File: src/rtl/dtm_dmi_ctrl.sv
// DMI transaction sequencer for a RISC-V JTAG DTM.
// Takes the op/addr/data word scanned into the DMI register and runs one
// valid/ready request towards the Debug Module. It then collects the response.
// It also provides the capture word for the next DMI scan.
// The sticky dmistat error follows dmireset/dmihardreset semantics.
module dtm_dmi_ctrl #(
    parameter int ABITS = 7
) (
    input  logic               tclk,
    input  logic               trst,
    input  logic               upd_valid,
    input  logic [1:0]         upd_op,
    input  logic [ABITS-1:0]   upd_addr,
    input  logic [31:0]        upd_data,
    input  logic               capture,
    output logic [ABITS+33:0]  cap_dmi,
    input  logic               dmireset,
    input  logic               dmihardreset,
    output logic [1:0]         dmistat,
    output logic               busy,
    output logic               req_valid,
    input  logic               req_ready,
    output logic [1:0]         req_op,
    output logic [ABITS-1:0]   req_addr,
    output logic [31:0]        req_data,
    input  logic               rsp_valid,
    output logic               rsp_ready,
    input  logic [1:0]         rsp_op,
    input  logic [31:0]        rsp_data
);

    localparam logic [1:0] OP_READ    = 2'd1;
    localparam logic [1:0] OP_WRITE   = 2'd2;
    localparam logic [1:0] STAT_OK    = 2'd0;
    localparam logic [1:0] STAT_FAIL  = 2'd2;
    localparam logic [1:0] STAT_BUSY  = 2'd3;

    typedef enum logic [1:0] {
        ST_IDLE = 2'd0,
        ST_REQ  = 2'd1,
        ST_WAIT = 2'd2
    } state_e;

    state_e             state_q, state_d;
    logic [1:0]         op_q, op_d;
    logic [ABITS-1:0]   addr_q, addr_d;
    logic [31:0]        data_q, data_d;
    logic [ABITS-1:0]   last_addr_q, last_addr_d;
    logic [31:0]        result_q, result_d;
    logic [1:0]         dmistat_q, dmistat_d;

    logic               busy_evt_s;
    logic               rsp_err_s;
    logic               rsp_fire_s;
    logic [1:0]         stat_base_s;
    logic [1:0]         cap_op_s;

    // Error classification and sticky status computation.
    always_comb begin
        rsp_fire_s  = 1'b0;
        rsp_err_s   = 1'b0;
        busy_evt_s  = 1'b0;
        stat_base_s = dmistat_q;
        dmistat_d   = dmistat_q;

        if (state_q == ST_WAIT) begin
            rsp_fire_s = rsp_valid;
        end else begin
            rsp_fire_s = 1'b0;
        end

        if (rsp_fire_s && ((rsp_op == STAT_FAIL) || (rsp_op == STAT_BUSY))) begin
            rsp_err_s = 1'b1;
        end else begin
            rsp_err_s = 1'b0;
        end

        // An update or capture that lands while a transaction is outstanding is
        // a busy error. The outstanding transaction itself is not affected.
        if ((state_q != ST_IDLE) && (upd_valid || capture)) begin
            busy_evt_s = 1'b1;
        end else begin
            busy_evt_s = 1'b0;
        end

        // dmireset clears first. A set event in the same cycle then lands on
        // the cleared value, so an error is never lost.
        if (dmireset) begin
            stat_base_s = STAT_OK;
        end else begin
            stat_base_s = dmistat_q;
        end

        if (dmihardreset) begin
            dmistat_d = STAT_OK;
        end else if (stat_base_s != STAT_OK) begin
            dmistat_d = stat_base_s;
        end else if (busy_evt_s) begin
            dmistat_d = STAT_BUSY;
        end else if (rsp_err_s) begin
            dmistat_d = rsp_op;
        end else begin
            dmistat_d = STAT_OK;
        end
    end

    // Transaction FSM: next state and datapath register updates.
    always_comb begin
        state_d     = state_q;
        op_d        = op_q;
        addr_d      = addr_q;
        data_d      = data_q;
        last_addr_d = last_addr_q;
        result_d    = result_q;

        if (dmihardreset) begin
            // Abort the transaction. The last capture data survives the abort.
            state_d = ST_IDLE;
        end else begin
            case (state_q)
                ST_IDLE: begin
                    if (upd_valid && (dmistat_q == STAT_OK) &&
                        ((upd_op == OP_READ) || (upd_op == OP_WRITE))) begin
                        state_d     = ST_REQ;
                        op_d        = upd_op;
                        addr_d      = upd_addr;
                        data_d      = upd_data;
                        last_addr_d = upd_addr;
                    end else begin
                        state_d = ST_IDLE;
                    end
                end
                ST_REQ: begin
                    if (req_ready) begin
                        state_d = ST_WAIT;
                    end else begin
                        state_d = ST_REQ;
                    end
                end
                ST_WAIT: begin
                    if (rsp_valid) begin
                        state_d = ST_IDLE;
                        if (op_q == OP_READ) begin
                            result_d = rsp_data;
                        end else begin
                            result_d = result_q;
                        end
                    end else begin
                        state_d = ST_WAIT;
                    end
                end
                default: begin
                    state_d = ST_IDLE;
                end
            endcase
        end
    end

    // State and datapath registers.
    always_ff @(posedge tclk or negedge trst) begin
        if (!trst) begin
            state_q     <= ST_IDLE;
            op_q        <= 2'd0;
            addr_q      <= {ABITS{1'b0}};
            data_q      <= 32'd0;
            last_addr_q <= {ABITS{1'b0}};
            result_q    <= 32'd0;
            dmistat_q   <= 2'd0;
        end else begin
            state_q     <= state_d;
            op_q        <= op_d;
            addr_q      <= addr_d;
            data_q      <= data_d;
            last_addr_q <= last_addr_d;
            result_q    <= result_d;
            dmistat_q   <= dmistat_d;
        end
    end

    // Output decode. All outputs come straight from registers.
    always_comb begin
        busy      = (state_q != ST_IDLE);
        req_valid = (state_q == ST_REQ);
        rsp_ready = (state_q == ST_WAIT);
        req_op    = op_q;
        req_addr  = addr_q;
        req_data  = data_q;
        dmistat   = dmistat_q;
        if (state_q != ST_IDLE) begin
            cap_op_s = STAT_BUSY;
        end else begin
            cap_op_s = dmistat_q;
        end
        cap_dmi   = {last_addr_q, result_q, cap_op_s};
    end

endmodule

File: config.mk
export PLATFORM = asap7
export DESIGN_NAME = dtm_dmi_ctrl
export DESIGN_NICKNAME = d
export VERILOG_FILES = /design/src/rtl/dtm_dmi_ctrl.sv
export SDC_FILE = /design/constraint.sdc
export NUM_CORES = 1
export LEC_CHECK = 0
export BUFFER_PORTS_ARGS = -buffer_cell BUFx2_ASAP7_75t_R
export CORE_ASPECT_RATIO = 0.6
export CORE_MARGIN = 1.2
export CORE_UTILIZATION = 40
export CORNER = WC
export CTS_CLUSTER_DIAMETER = 50
export DETAILED_ROUTE_END_ITERATION = 8
export GPL_ROUTABILITY_DRIVEN = 0
export PLACE_DENSITY = 0.69
export SLEW_MARGIN = 20
export SYNTH_ARGS = -nofsm -noshare
export SYNTH_HDL_FRONTEND = slang
export SYNTH_SLANG_ARGS = --single-unit
File: constraint.sdc
# times in ps, capacitances in fF
create_clock -name tclk -period 445 [get_ports tclk]
set_clock_uncertainty 15 [all_clocks]
set_input_delay 44.5 -clock tclk [delete_from_list [all_inputs] [get_ports tclk]]
set_output_delay 44.5 -clock tclk [all_outputs]
set_load 3 [all_outputs]
; After elaboration in Yosys (flattened, before gate mapping)
; Cells that the tools add are included.
[classes]
eq_ne = 7
reduce_logical = 13
magnitude_cmp = 0
shift = 0
bitwise = 1
n_div = 0
add_sub_neg = 0
mul = 0
muxes = 14
[op_table]
columns = op, count
row1 = 2-to-1 mux 2 bit, 9
row2 = "equality test 2 bit, second input constant", 4
row3 = "equality test 2 x 1 -> 1 bit, second input constant", 3
row4 = case mux 2 bit (3 select lines), 1
row5 = logical AND 1 bit, 4
row6 = zero test 2 bit, 2
row7 = 2-to-1 mux 1 bit, 4
row8 = AND reduction 4 bit, 1
row9 = nonzero test 2 bit, 2
row10 = logical OR 1 bit, 3
row11 = AND reduction 3 bit, 1
row12 = NOT 1 bit, 1
[totals]
ramBits = 0
out_inout_bits = 87
mem_count = 0
regBits = 77
inputBits = 83
latch_bits = 0
mem_bits_ro = 0
elab_cells = 41

; Longest topological paths before layout
; Gate-level depths: netlist of run 1.
[depth]
depth_word = 8
depth_mapped = 6
ltp_nobuf = 4

; Worst setup path after synthesis of run 1
; No wires, ideal clock.
[synth_path]
path_type = flip-flop to flip-flop
startpoint = register state_q[0]
endpoint = register data_q[10] (netlist: req_data[10])
setup_time_ps = 34.1
slack_ps = 37.8
path_buffers = 2
t_required_ps = 395.9
stages_incl_launch_ff = 7
arrival_ps = 358.1
path_cell_list = DFFASRHQNx1 NAND2x2 OR5x1 BUFx6f BUFx6f NAND2x1 OA21x2
[synth_between]
elab_chain_cells = 2
[synth_lines]
columns = item, line_no
row1 = start: declaration, 44  ; state_e state_q, state_d;
row2 = start signal: assignment, 170  ; state_q <= state_d;
row3 = zero test 2 bit, 120  ; case (state_q)
row4 = AND reduction 3 bit (no source line), n/a
row5 = end signal: assignment, 173  ; data_q <= data_d;
row6 = end: declaration, 47  ; logic [31:0] data_q, data_d;
; No other way between the ends.
; A chain may end at the register's enable or synchronous reset.

; Final worst setup path of run 1
[layout_path]
startpoint = register state_q[1]
endpoint = register data_q[3] (netlist: req_data[3])
; Same word-level chain as after synthesis.

==> key figures, run 1 <==
Place
  – IO Port Bufs: about 170
  – Dpl hpwl: between 900 and 1000 um

Worst setup path
  – Critical path class: reg -> reg
  – CP required: around 500 ps
  – Reg2Reg Capture Point: req_data[3]
  – Register-to-Register Setup Slack: 16 ps
  – R2R depth: 5
  – Crit path arrival time: between 400 and 500 ps
  – Crit Path Max Fanout: 32
  – Worst Setup End Kind: flip-flop
  – Critical Path Start Type: flip-flop
  – R2R Path Start: state_q[1]

Drt
  – Detailed-router iteration count before antenna repair: 3
  – Detailed Route Iter0 Violations: 61
  – Final wirelength: roughly 1300 um
  – Via density: around 5.6
  – Routed len/inst: approximately 1.6 um
  – DRC Markers: 0
  – Antenna-violating nets left: 0
  – Total number of vias: between 4k and 5k

Synthesis
  – Most frequent cells after synthesis: INVx1 (83), DFFASRHQNx1 (77), OA21x2 (45)
  – Most common cell in the netlist: INVx1
  – Ys flop type: DFFASRHQNx1
  – Seq/Total Area, Yosys: 56.6%
  – Synth warnings: 1
  – Post-Synthesis Cells: approximately 360
  – Most area-hungry cell type in the Yosys netlist: DFFASRHQNx1
  – Mapped Avg Cell Area: 0.144 um^2
  – Synth unique cells: 23
  – Mapped Area: approximately 52 um^2
  – Top cell type's share of synthesized area: ~57%
  – Top cells by area, synth: DFFASRHQNx1 (57%), OA21x2 (8.9%), NAND2x1 (7.3%)
  – Post-synthesis register bit count: 77
  – Async SR Flop Fraction: between 90% and 100%

Timing
  – TNS Setup: 0 ps
  – Unrepaired setup endpoints after global routing: false
  – Final Hold Viols: 0
  – Fin Hold WS: approximately 2.7 ps
  – Worst-margin pin slew: 109 ps
  – Final period util: 96.4%
  – FMAX: approximately 2300 MHz
  – Max-slew headroom: 65.8%
  – Final setup vio count: 0
  – Final Max Tran Viols: 0
  – Post-layout minimum cycle time: between 400 and 500 ps

CTS
  – Clock tree sinks: between 70 and 80
  – CTS H-tree depth: 3
  – Worst-skew pair later-pin latency: 91 ps
  – Post-CTS Resized: 0
  – Root buf cell: BUFx4
  – Cts bufs inserted: 9
  – Clock Path Buffers: 2
  – CTS tree: built
  – Clk pin slew, worst setup/hold paths: between 30 and 40 ps

Outcome
  – Status: completed

Floorplanning
  – Die Y-Extent: about 11 um
  – Effective utilization at floorplan: slightly above 40%
  – Ports: between 150 and 200
  – Die Area: around 190 um^2
  – Chip Width: around 17 um
  – Core area: 126 um^2
  – FP Rows: 32

Power
  – PwrDens: between 6000 and 7000 nW/um^2
  – Int Power: around 0.00034 W
  – Maximum vdd drop: 2.28 mV
  – Leakage: 828 nW
  – Seq pwr share: roughly two fifths
  – Clock share of power: between 10% and 20%
  – Sw frac: between 30% and 40%
  – Switching pwr: 0.000183 W
  – Gate power share: about two fifths

Layout
  – Final core utilization: ~64%
  – Diodes inserted: 0
  – Layout area overhead: 57.0%
  – Fillers: 671
  – Layout Nets: ~840
  – Fraction of layout cells with a size suffix above 1: 52.9%

Global route
  – Vias in the first global route: 4,542
  – Largest net degree at the start of global routing: 41
  – Overall routing resource usage: 8.55%
  – First-pass GRT wire length: about 2100 um
  – Remaining Overflow, GRT: 0

Hold path
  – Hold path cells: 4
  – Min-delay src: rsp_valid
  – Hold endpoint: state_q[1]
  – Hold/Removal Path Class: in -> reg

Job
  – Maxcap violations: 0
worst max-delay path by stage:
stage          startpoint           end  slack [ps]  cells past startpoint
2_1_floorplan  state_q[0]  req_data[10]          38                      6
3_3_place_gp   state_q[1]  req_data[20]          36                      5
3_5_place_dp   state_q[1]  req_data[20]          21                      5
4_1_cts        state_q[1]   req_data[3]          19                      5
5_1_grt        state_q[1]   req_data[5]           6                      5
6_report       state_q[1]   req_data[3]          16                      5
repair_timing:
action	4_1_cts	5_1_grt
setup buffers	0	1
hold buffers	135	20
setup endpoints to repair	0	1
endpoints found under the hold margin	109	14
placed cells by master (no fill, tap or decap), drive strengths merged, types with 3 or more instances in the layout:
cell type and count:
NAND2 44, AO21 32, BUF 350, AND3 3, OA21 45, NOR2 33
INV 88, TIEHI 77, DFFASRHQN 77, OAI21 3
sequential cells by signal, summed over array words and instances, names as in the netlist:
name / cells
result_q: 32
dmistat: 2
state_q: 2
last_addr_q: 7
req_op: 2
req_data: 32
worst max-delay path: stages, from the launching register on:
cell and delay (ps):
DFFASRHQNx1 119, NAND2x2 23, OR5x1 90, BUFx5 71
NAND2x1 31, OA21x2 36
power groups by stage:
| stage | Combinational (W) | Clock (W) | Sequential, W |
|---|---|---|---|
| after floorplan | 0.000129 | 0 | 0.000221 |
| after global placement | 0.000186 | 0 | 0.000224 |
| after detailed placement | 0.000187 | 0 | 0.000224 |
| after CTS | 0.000204 | 0.000100 | 0.000220 |
| after global routing | 0.000217 | 0.000105 | 0.000222 |
| final | 0.000206 | 0.0000985 | 0.000220 |
cells by family after synthesis:
logic type	Yosys count	synth area share, %
AO/OA/AOI/OAI	84	15.9
buffers and inverters	107	11.9
AND/OR/NAND/NOR	88	15.2
flip-flops	77	56.6
other	1	0.0848
XOR/XNOR	1	0.339
per-stage QoR:
stage | power (W) | cells | setup WS, ps | cell area, um^2
floorplan | 0.000349 | 434 | 37.8 | 54.9
global placement | 0.000410 | 655 | 36.1 | 67.7
detailed placement | 0.000411 | 655 | 21.4 | 67.7
CTS | 0.000524 | 806 | 19.2 | 79.1
global route | 0.000544 | 829 | 6.38 | 81.0
finish | 0.000525 | 829 | 16.1 | 81.0
per-layer routing:
layer / vias up / track usage (%) / wire length, um
M7: - / 0 / 0
M6: 0 / 0 / 0
M5: 2 / 2.60 / 72
M4: 98 / 5.09 / 193
M3: 330 / 16.1 / 596
M2: 2391 / 18.4 / 483
M1: 1797 / - / -
layout make-up:
class,count,area (um^2),share of cell area (%)
clock inverters,5,0.408,0.504
clock buffers,11,1.20,1.48
well taps,64,1.87,2.31
multi-input cells,173,16.2,20.0
inverters,83,3.63,4.48
flip-flops and latches,77,29.2,36.1
repair buffers,339,25.1,31.0
tie cells,77,3.37,4.16
No activity file was read; power rests on OpenSTA's default activity.
==> run 2, diff against run 1 <==
--- a/config.mk
+++ b/config.mk
@@ -5,15 +5,14 @@
 export SDC_FILE = /design/constraint.sdc
 export NUM_CORES = 1
 export LEC_CHECK = 0
-export BUFFER_PORTS_ARGS = -buffer_cell BUFx2_ASAP7_75t_R
 export CORE_ASPECT_RATIO = 0.6
 export CORE_MARGIN = 1.2
 export CORE_UTILIZATION = 40
 export CORNER = WC
 export CTS_CLUSTER_DIAMETER = 50
 export DETAILED_ROUTE_END_ITERATION = 8
+export DONT_BUFFER_PORTS = 1
 export GPL_ROUTABILITY_DRIVEN = 0
-export PLACE_DENSITY = 0.69
 export SLEW_MARGIN = 20
 export SYNTH_ARGS = -nofsm -noshare
 export SYNTH_HDL_FRONTEND = slang
==> run 2 against run 1 <==
Against the previous run: the run now ends with hold timing unresolved; design area decreased by 8.9%; worst hold slack worse by 33 ps; die area stayed put; sequential share of layout area up 3.5 points; critical endpoint is now result_q[27]; total power fell by 5.1%; worst setup slack got worse by 9.0 ps; combinational power fell by 17%; register-to-register slack lost 9 ps; non-clock buffer count down 102; critical path type unchanged.
==> key figures, run 2 (synthesized netlist as in run 1, its figures left out) <==
Outcome
  – Status: finished, violations left
  – Failing checks: hold timing

Layout
  – Layout area overhead: 43.0%
  – Commonest cells after routing, fill and taps aside: BUFx2 (230), INVx1 (83), DFFASRHQNx1 (77), TIEHIx1 (77), OA21x2 (45)
  – Commonest non-fill, non-tap cell in the layout: BUFx2
  – Finished Cell Area: 73.8 um^2 (-8.9%)
  – Diodes inserted: 0 (unchanged)
  – Final non-filler cell total: 727 (-12%)
  – Layout Nets: 741 (-12%)
  – Fraction of layout cells with a size suffix above 1: 45.7% (-7.2 points)

Power
  – Leakage: 738 nW (-11%)
  – Maximum vdd drop: 2.14 mV (-5.9%)
  – PwrDens: 6750 nW/um^2 (+4.1%)

Worst setup path
  – Crit Path Max Fanout: 44 (+38%)
  – Reg2Reg Capture Point: result_q[27]
  – Crit path arrival time: 510 ps (+32 ps)
  – CP endpoint: result_q[27]
  – R2R depth: 6 (+1)
  – Largest stage delay on the critical path: 128 ps (+9 ps)
  – CP max-delay cell: DFFASRHQNx1
  – Worst Setup End Kind: flip-flop
  – Ordered list of cells on the worst path: INVx1, AND5x1, BUFx8, NOR2x1, AO21x1, BUFx2
  – Crit-path leading delay family: buffers and inverters
  – Critical Path Start Type: flip-flop
  – Register-to-Register Setup Slack: 7 ps (-9 ps)
  – Setup crit start: state_q[1]
  – CP required: 517 ps (+23 ps)
  – Critical path class: reg -> reg
  – CP Buf/Inv Count: 3 (+2)
  – R2R Path Start: state_q[1]
  – Worst path depth: 6 (+1)

Timing
  – Final setup vio count: 0 (unchanged)
  – Final Max Tran Viols: 0 (unchanged)
  – FMAX: 2280 MHz (-2.1%)
  – Post-layout minimum cycle time: 438 ps (+9.01 ps)
  – Final period util: 98.4% (+2.0 points)
  – Fin Hold WS: -30.3 ps (-32.9 ps)
  – Worst-margin pin slew: 159 ps (+49.8 ps)
  – Final Hold Viols: 8 (+8)
  – TNS Setup: 0 ps (unchanged)
  – Max-slew headroom: 50.3% (-16 points)

Place
  – Post-DP Area: 55.3 um^2 (-18%)
  – Dpl hpwl: 797 um (-16%)
  – IO Port Bufs: 0 (-100%)
  – Cell count after placement: 486 (-26%)

CTS
  – CTS tree: built
  – Clk pin slew, worst setup/hold paths: 37 ps (about the same)
  – CTS H-tree depth: 3 (unchanged)
  – Worst-skew pair later-pin latency: 91 ps (about the same)
  – Clock Path Buffers: 2 (unchanged)
  – Clock tree sinks: 77 (unchanged)
  – Root buf cell: BUFx4
  – Cts bufs inserted: 9 (unchanged)

Global route
  – Remaining Overflow, GRT: 0 (unchanged)
  – First-pass GRT wire length: 1680 um (-21%)
  – Vias in the first global route: 3,548 (-22%)
  – Overall routing resource usage: 6.92% (-1.6 points)
  – Largest net degree at the start of global routing: 78 (+90%)

Floorplanning
  – Die Area: 191 um^2 (unchanged)
  – FP Rows: 32 (unchanged)
  – Die Y-Extent: 11.2 um (unchanged)
  – Ports: 170 (unchanged)
  – Effective utilization at floorplan: 40.9% (unchanged)
  – Core area: 126 um^2 (unchanged)
  – Chip Width: 17.1 um (unchanged)

Drt
  – Routed len/inst: 1.68 um (+3.2%)
  – Via density: 5.73 (+2.8%)
  – Detailed Route Iter0 Violations: 29 (-52%)
  – Final wirelength: 1220 um (-9.5%)
  – Detailed-router iteration count before antenna repair: 2 (-1)
  – DRC Markers: 0 (unchanged)
  – Antenna-violating nets left: 0 (unchanged)
  – Total number of vias: 4,163 (-9.9%)

Job
  – Maxcap violations: 0 (unchanged)

Hold path
  – Hold path cells: 2 (-2)
  – Hold/Removal Path Class: in -> reg
-- run 2: cell count changes in the layout (fill, tap and decap cells not counted) --
| cell | before | now |
|---|---|---|
| BUFx2 | 333 | 230 |
| BUFx3 | 2 | 3 |
| BUFx6f | 4 | 0 |
| BUFx8 | 0 | 5 |
| INVx3 | 3 | 1 |
| INVx4 | 1 | 2 |
-- run 2: worst min-delay path by stage --
| stage | endpoint | from |
|---|---|---|
| final | req_data[22] | upd_data[22] |
| after global routing | req_data[22] | upd_data[22] |
| after CTS | req_data[25] | upd_data[25] |
| after detailed placement | result_q[21] | trst |
| after global placement | result_q[21] | trst |
| after floorplan | dmistat[0] | trst |
-- run 2: worst reg2reg max path: stages, from the launching register on --
cell	delay, ps
DFFASRHQNx1	128
INVx1	41
AND5x1	69
BUFx8	67
NOR2x1	48
AO21x1	38
BUFx2	30
-- run 2: metal layers --
metal  track usage, %  vias to the layer above  wire [um]
M3               12.0                      295        542
M4               4.13                      105        161
M5               2.93                        0         76
M2               15.4                     2168        437
M6                  0                        0          0
M1                  -                     1595          -
M7                  0                        -          0
-- run 2: power by group --
part / switching, W / internal [W]
registers: 0.0000250 / 0.000195
logic: 0.0000922 / 0.0000785
clock network: 0.0000553 / 0.0000513
-- run 2: through the flow --
| step | hold WS (ps) | total power [W] | util (%) | worst slack [ps] |
|---|---|---|---|---|
| floorplan | 1.25 | 0.000349 | - | 37.8 |
| global placement | 3.09 | 0.000355 | 43.9 | 35.8 |
| detailed placement | 2.82 | 0.000356 | 43.9 | 27.6 |
| CTS | -61.3 | 0.000486 | 51.4 | 6.53 |
| global route | -37.0 | 0.000517 | 58.6 | -1.87 |
| finish | -30.3 | 0.000498 | 58.6 | 7.08 |
-- run 2: final cells by class --
type	count	area (um^2)
clock inverters	4	0.350
tie cells	77	3.37
clock buffers	12	1.47
repair buffers	237	17.7
fillers	617	52.2
multi-input cells	173	16.2
flip-flops and latches	77	29.2
well taps	64	1.87
inverters	83	3.63
-- run 2: repair_timing --
item / CTS / global route
setup buffers: 0 / 2
endpoints found under the setup margin: 0 / 15
hold buffers: 101 / 122
hold endpoints to repair: 154 / 77
==> run 3, diff against run 2 <==
--- a/config.mk
+++ b/config.mk
@@ -5,14 +5,15 @@
 export SDC_FILE = /design/constraint.sdc
 export NUM_CORES = 1
 export LEC_CHECK = 0
+export BUFFER_PORTS_ARGS = -buffer_cell BUFx2_ASAP7_75t_R
 export CORE_ASPECT_RATIO = 0.6
 export CORE_MARGIN = 1.2
-export CORE_UTILIZATION = 40
+export CORE_UTILIZATION = 38
 export CORNER = WC
 export CTS_CLUSTER_DIAMETER = 50
 export DETAILED_ROUTE_END_ITERATION = 8
-export DONT_BUFFER_PORTS = 1
 export GPL_ROUTABILITY_DRIVEN = 0
+export PLACE_DENSITY = 0.66
 export SLEW_MARGIN = 20
 export SYNTH_ARGS = -nofsm -noshare
 export SYNTH_HDL_FRONTEND = slang
==> run 3 against run 2 <==
Against the previous run: the flow now finishes without violations; register-to-register slack gained 17 ps; design area rose by 9.9%; non-clock buffer count is 103 higher; combinational power up 20%; clock power shrank 8%; clock-buffer cell count is 1 lower; sequential power about the same; first-iteration DRC count rose to 4.0 times the previous value; total power is 5.3% higher; maximum frequency up 4.0%; critical endpoint is now result_q[19].
==> key figures, run 3 (synthesized netlist as in run 1, its figures left out) <==
Global route
  – Largest net degree at the start of global routing: 55 (-29%)
  – M4 usage: 3.95% (-0.18 points)
  – Gr busiest metal: M2
  – Remaining Overflow, GRT: 0 (unchanged)
  – Overall routing resource usage: 8.00% (+1.1 points)
  – First-pass GRT wire length: 2100 um (+25%)
  – Vias in the first global route: 4,415 (+24%)
  – M2 GRT Util: 18.9% (+3.6 points)
  – M3 Track Usage GR: 13.9% (+1.9 points)

CTS
  – CTS tree: built
  – Clk pin slew, worst setup/hold paths: 36 ps (about the same)
  – Clock Path Buffers: 2 (unchanged)
  – Root buf cell: BUFx4
  – Clock tree sinks: 77 (unchanged)
  – CTS H-tree depth: 3 (unchanged)
  – Cts bufs inserted: 9 (unchanged)
  – Worst-skew pair later-pin latency: 92 ps (about the same)
  – Post-CTS Setup Repair Bufs: 0 (unchanged)

Timing
  – Final Max Tran Viols: 0 (unchanged)
  – Final setup vio count: 0 (unchanged)
  – Post-layout minimum cycle time: 421 ps (-17.0 ps)
  – Final Hold Viols: 0 (-8)
  – Max-slew headroom: 55.3% (+5.0 points)
  – Final period util: 94.6% (-3.8 points)
  – Unrepaired setup endpoints after global routing: false
  – FMAX: 2380 MHz (+4.0%)
  – Worst-margin pin slew: 143 ps (-16.0 ps)
  – TNS Setup: 0 ps (unchanged)

Floorplanning
  – Ports: 170 (unchanged)
  – Chip Width: 17.4 um (+2.2%)
  – Effective utilization at floorplan: 39.9% (-1.0 points)
  – FP Rows: 32 (unchanged)
  – Die Y-Extent: 11.4 um (+2.0%)
  – Die Area: 199 um^2 (+4.3%)
  – Core area: 129 um^2 (+2.6%)

Drt
  – DRC Markers: 0 (unchanged)
  – Final wirelength: 1310 um (+7.2%)
  – Antenna-violating nets left: 0 (unchanged)
  – Routed len/inst: 1.57 um (-6.1%)
  – Via density: 5.50 (-4.0%)
  – Detailed-router iteration count before antenna repair: 4 (+2)
  – Detailed Route Iter0 Violations: 115 (+300%)
  – Total number of vias: 4,561 (+9.6%)

Worst setup path
  – Register-to-Register Setup Slack: 24 ps (+17 ps)
  – Crit-path leading delay family: buffers and inverters
  – Setup crit start: state_q[0]
  – CP Buf/Inv Count: 2 (-1)
  – Critical Path Start Type: flip-flop
  – Worst path depth: 5 (-1)
  – R2R Path Start: state_q[0]
  – Largest stage delay on the critical path: 107 ps (-21 ps)
  – Critical path class: reg -> reg
  – Reg2Reg Capture Point: result_q[19]
  – CP endpoint: result_q[19]
  – Worst Setup End Kind: flip-flop
  – CP required: 517 ps (about the same)
  – Crit Path Max Fanout: 54 (+23%)
  – CP max-delay cell: DFFASRHQNx1
  – Crit path arrival time: 492 ps (-17 ps)
  – R2R depth: 5 (-1)
  – Ordered list of cells on the worst path: BUFx2, AND5x1, BUFx6f, NOR2x1, AO21x1

Place
  – IO Port Bufs: 169 (+169)
  – Dpl hpwl: 933 um (+17%)
  – Cell count after placement: 658 (+35%)

Power
  – Leakage: 831 nW (+13%)
  – PwrDens: 6470 nW/um^2 (-4.2%)
  – Maximum vdd drop: 2.53 mV (+18%)

Layout
  – Commonest non-fill, non-tap cell in the layout: BUFx2
  – Layout area overhead: 57.1%
  – Fraction of layout cells with a size suffix above 1: 53.0% (+7.3 points)
  – Final non-filler cell total: 830 (+14%)
  – Layout Nets: 844 (+14%)
  – Diodes inserted: 0 (unchanged)
  – Fillers: 677 (+9.7%)
  – Commonest cells after routing, fill and taps aside: BUFx2 (331), INVx1 (83), DFFASRHQNx1 (77), TIEHIx1 (77), OA21x2 (45)

Job
  – Maxcap violations: 0 (unchanged)

Outcome
  – Status: completed

Hold path
  – Hold/Removal Path Class: in -> reg
run 3: cell types whose count changed in the layout (fill, tap and decap cells not counted):
cell | previous run | this run
BUFx2 | 230 | 331
BUFx8 | 5 | 0
BUFx6f | 0 | 4
BUFx3 | 3 | 6
BUFx5 | 1 | 0
INVx3 | 1 | 2
INVx4 | 2 | 3
INVx5 | 1 | 0
run 3: timing repair:
action | in CTS | in global routing
endpoints found under the setup margin | 0 | 0
hold buffers | 137 | 19
endpoints found under the hold margin | 114 | 13
run 3: cell type report:
type / count / area, um^2 / share of cell area [%]
repair buffers: 340 / 25.2 / 31.0
clock buffers: 11 / 1.20 / 1.48
clock inverters: 5 / 0.408 / 0.504
flip-flops and latches: 77 / 29.2 / 36.0
tie cells: 77 / 3.37 / 4.16
well taps: 64 / 1.87 / 2.30
multi-input cells: 173 / 16.2 / 20.0
inverters: 83 / 3.63 / 4.48
run 3: how the worst min path moves through the flow:
| stage | startpoint | to | slack, ps | depth (start not counted) |
|---|---|---|---|---|
| after floorplan | trst | dmistat[0] | 1 | 0 |
| after global placement | upd_op[0] | req_op[1] | 55 | 2 |
| after detailed placement | upd_op[0] | req_op[1] | 54 | 2 |
| after CTS | upd_data[2] | req_data[2] | -34 | 2 |
| after global routing | rsp_data[0] | result_q[0] | 1 | 5 |
| final | dmihardreset | state_q[0] | 6 | 4 |
run 3: routing by layer:
layer  share of wire [%]  wire, um
M2                    38       498
M3                    42       555
M4                    13       168
M5                   6.4        84
M6                     0         0
M7                     0         0
run 3: stage by stage:
stage                     utilization (%)  cell area (um^2)  power (W)  hold WS [ps]  setup slack, ps
after detailed placement             52.6              68.0   0.000412          54.3             35.2
after global routing                 62.7              81.1   0.000545          1.08             11.8
after CTS                            61.6              79.7   0.000526         -33.6             24.5
final                                62.7              81.1   0.000524          5.50             24.1
after floorplan                         -              54.9   0.000349          1.25             37.8
after global placement               52.6              68.0   0.000410          55.1             40.0
run 3: worst reg2reg max path, delay by kind of cell, from the launching register on:
kind	cells	stage delay [ps]
flip-flops	1	107
AO/OA/AOI/OAI	1	40
buffers and inverters	2	124
AND/OR/NAND/NOR	2	130
run 3: where the power goes:
group	internal [W]	total (W)	leakage, nW	switching, W
clock	0.0000417	0.0000982	26.4	0.0000564
combinational	0.000105	0.000206	588	0.000101
sequential	0.000195	0.000220	216	0.0000247
total	0.000341	0.000524	831	0.000182
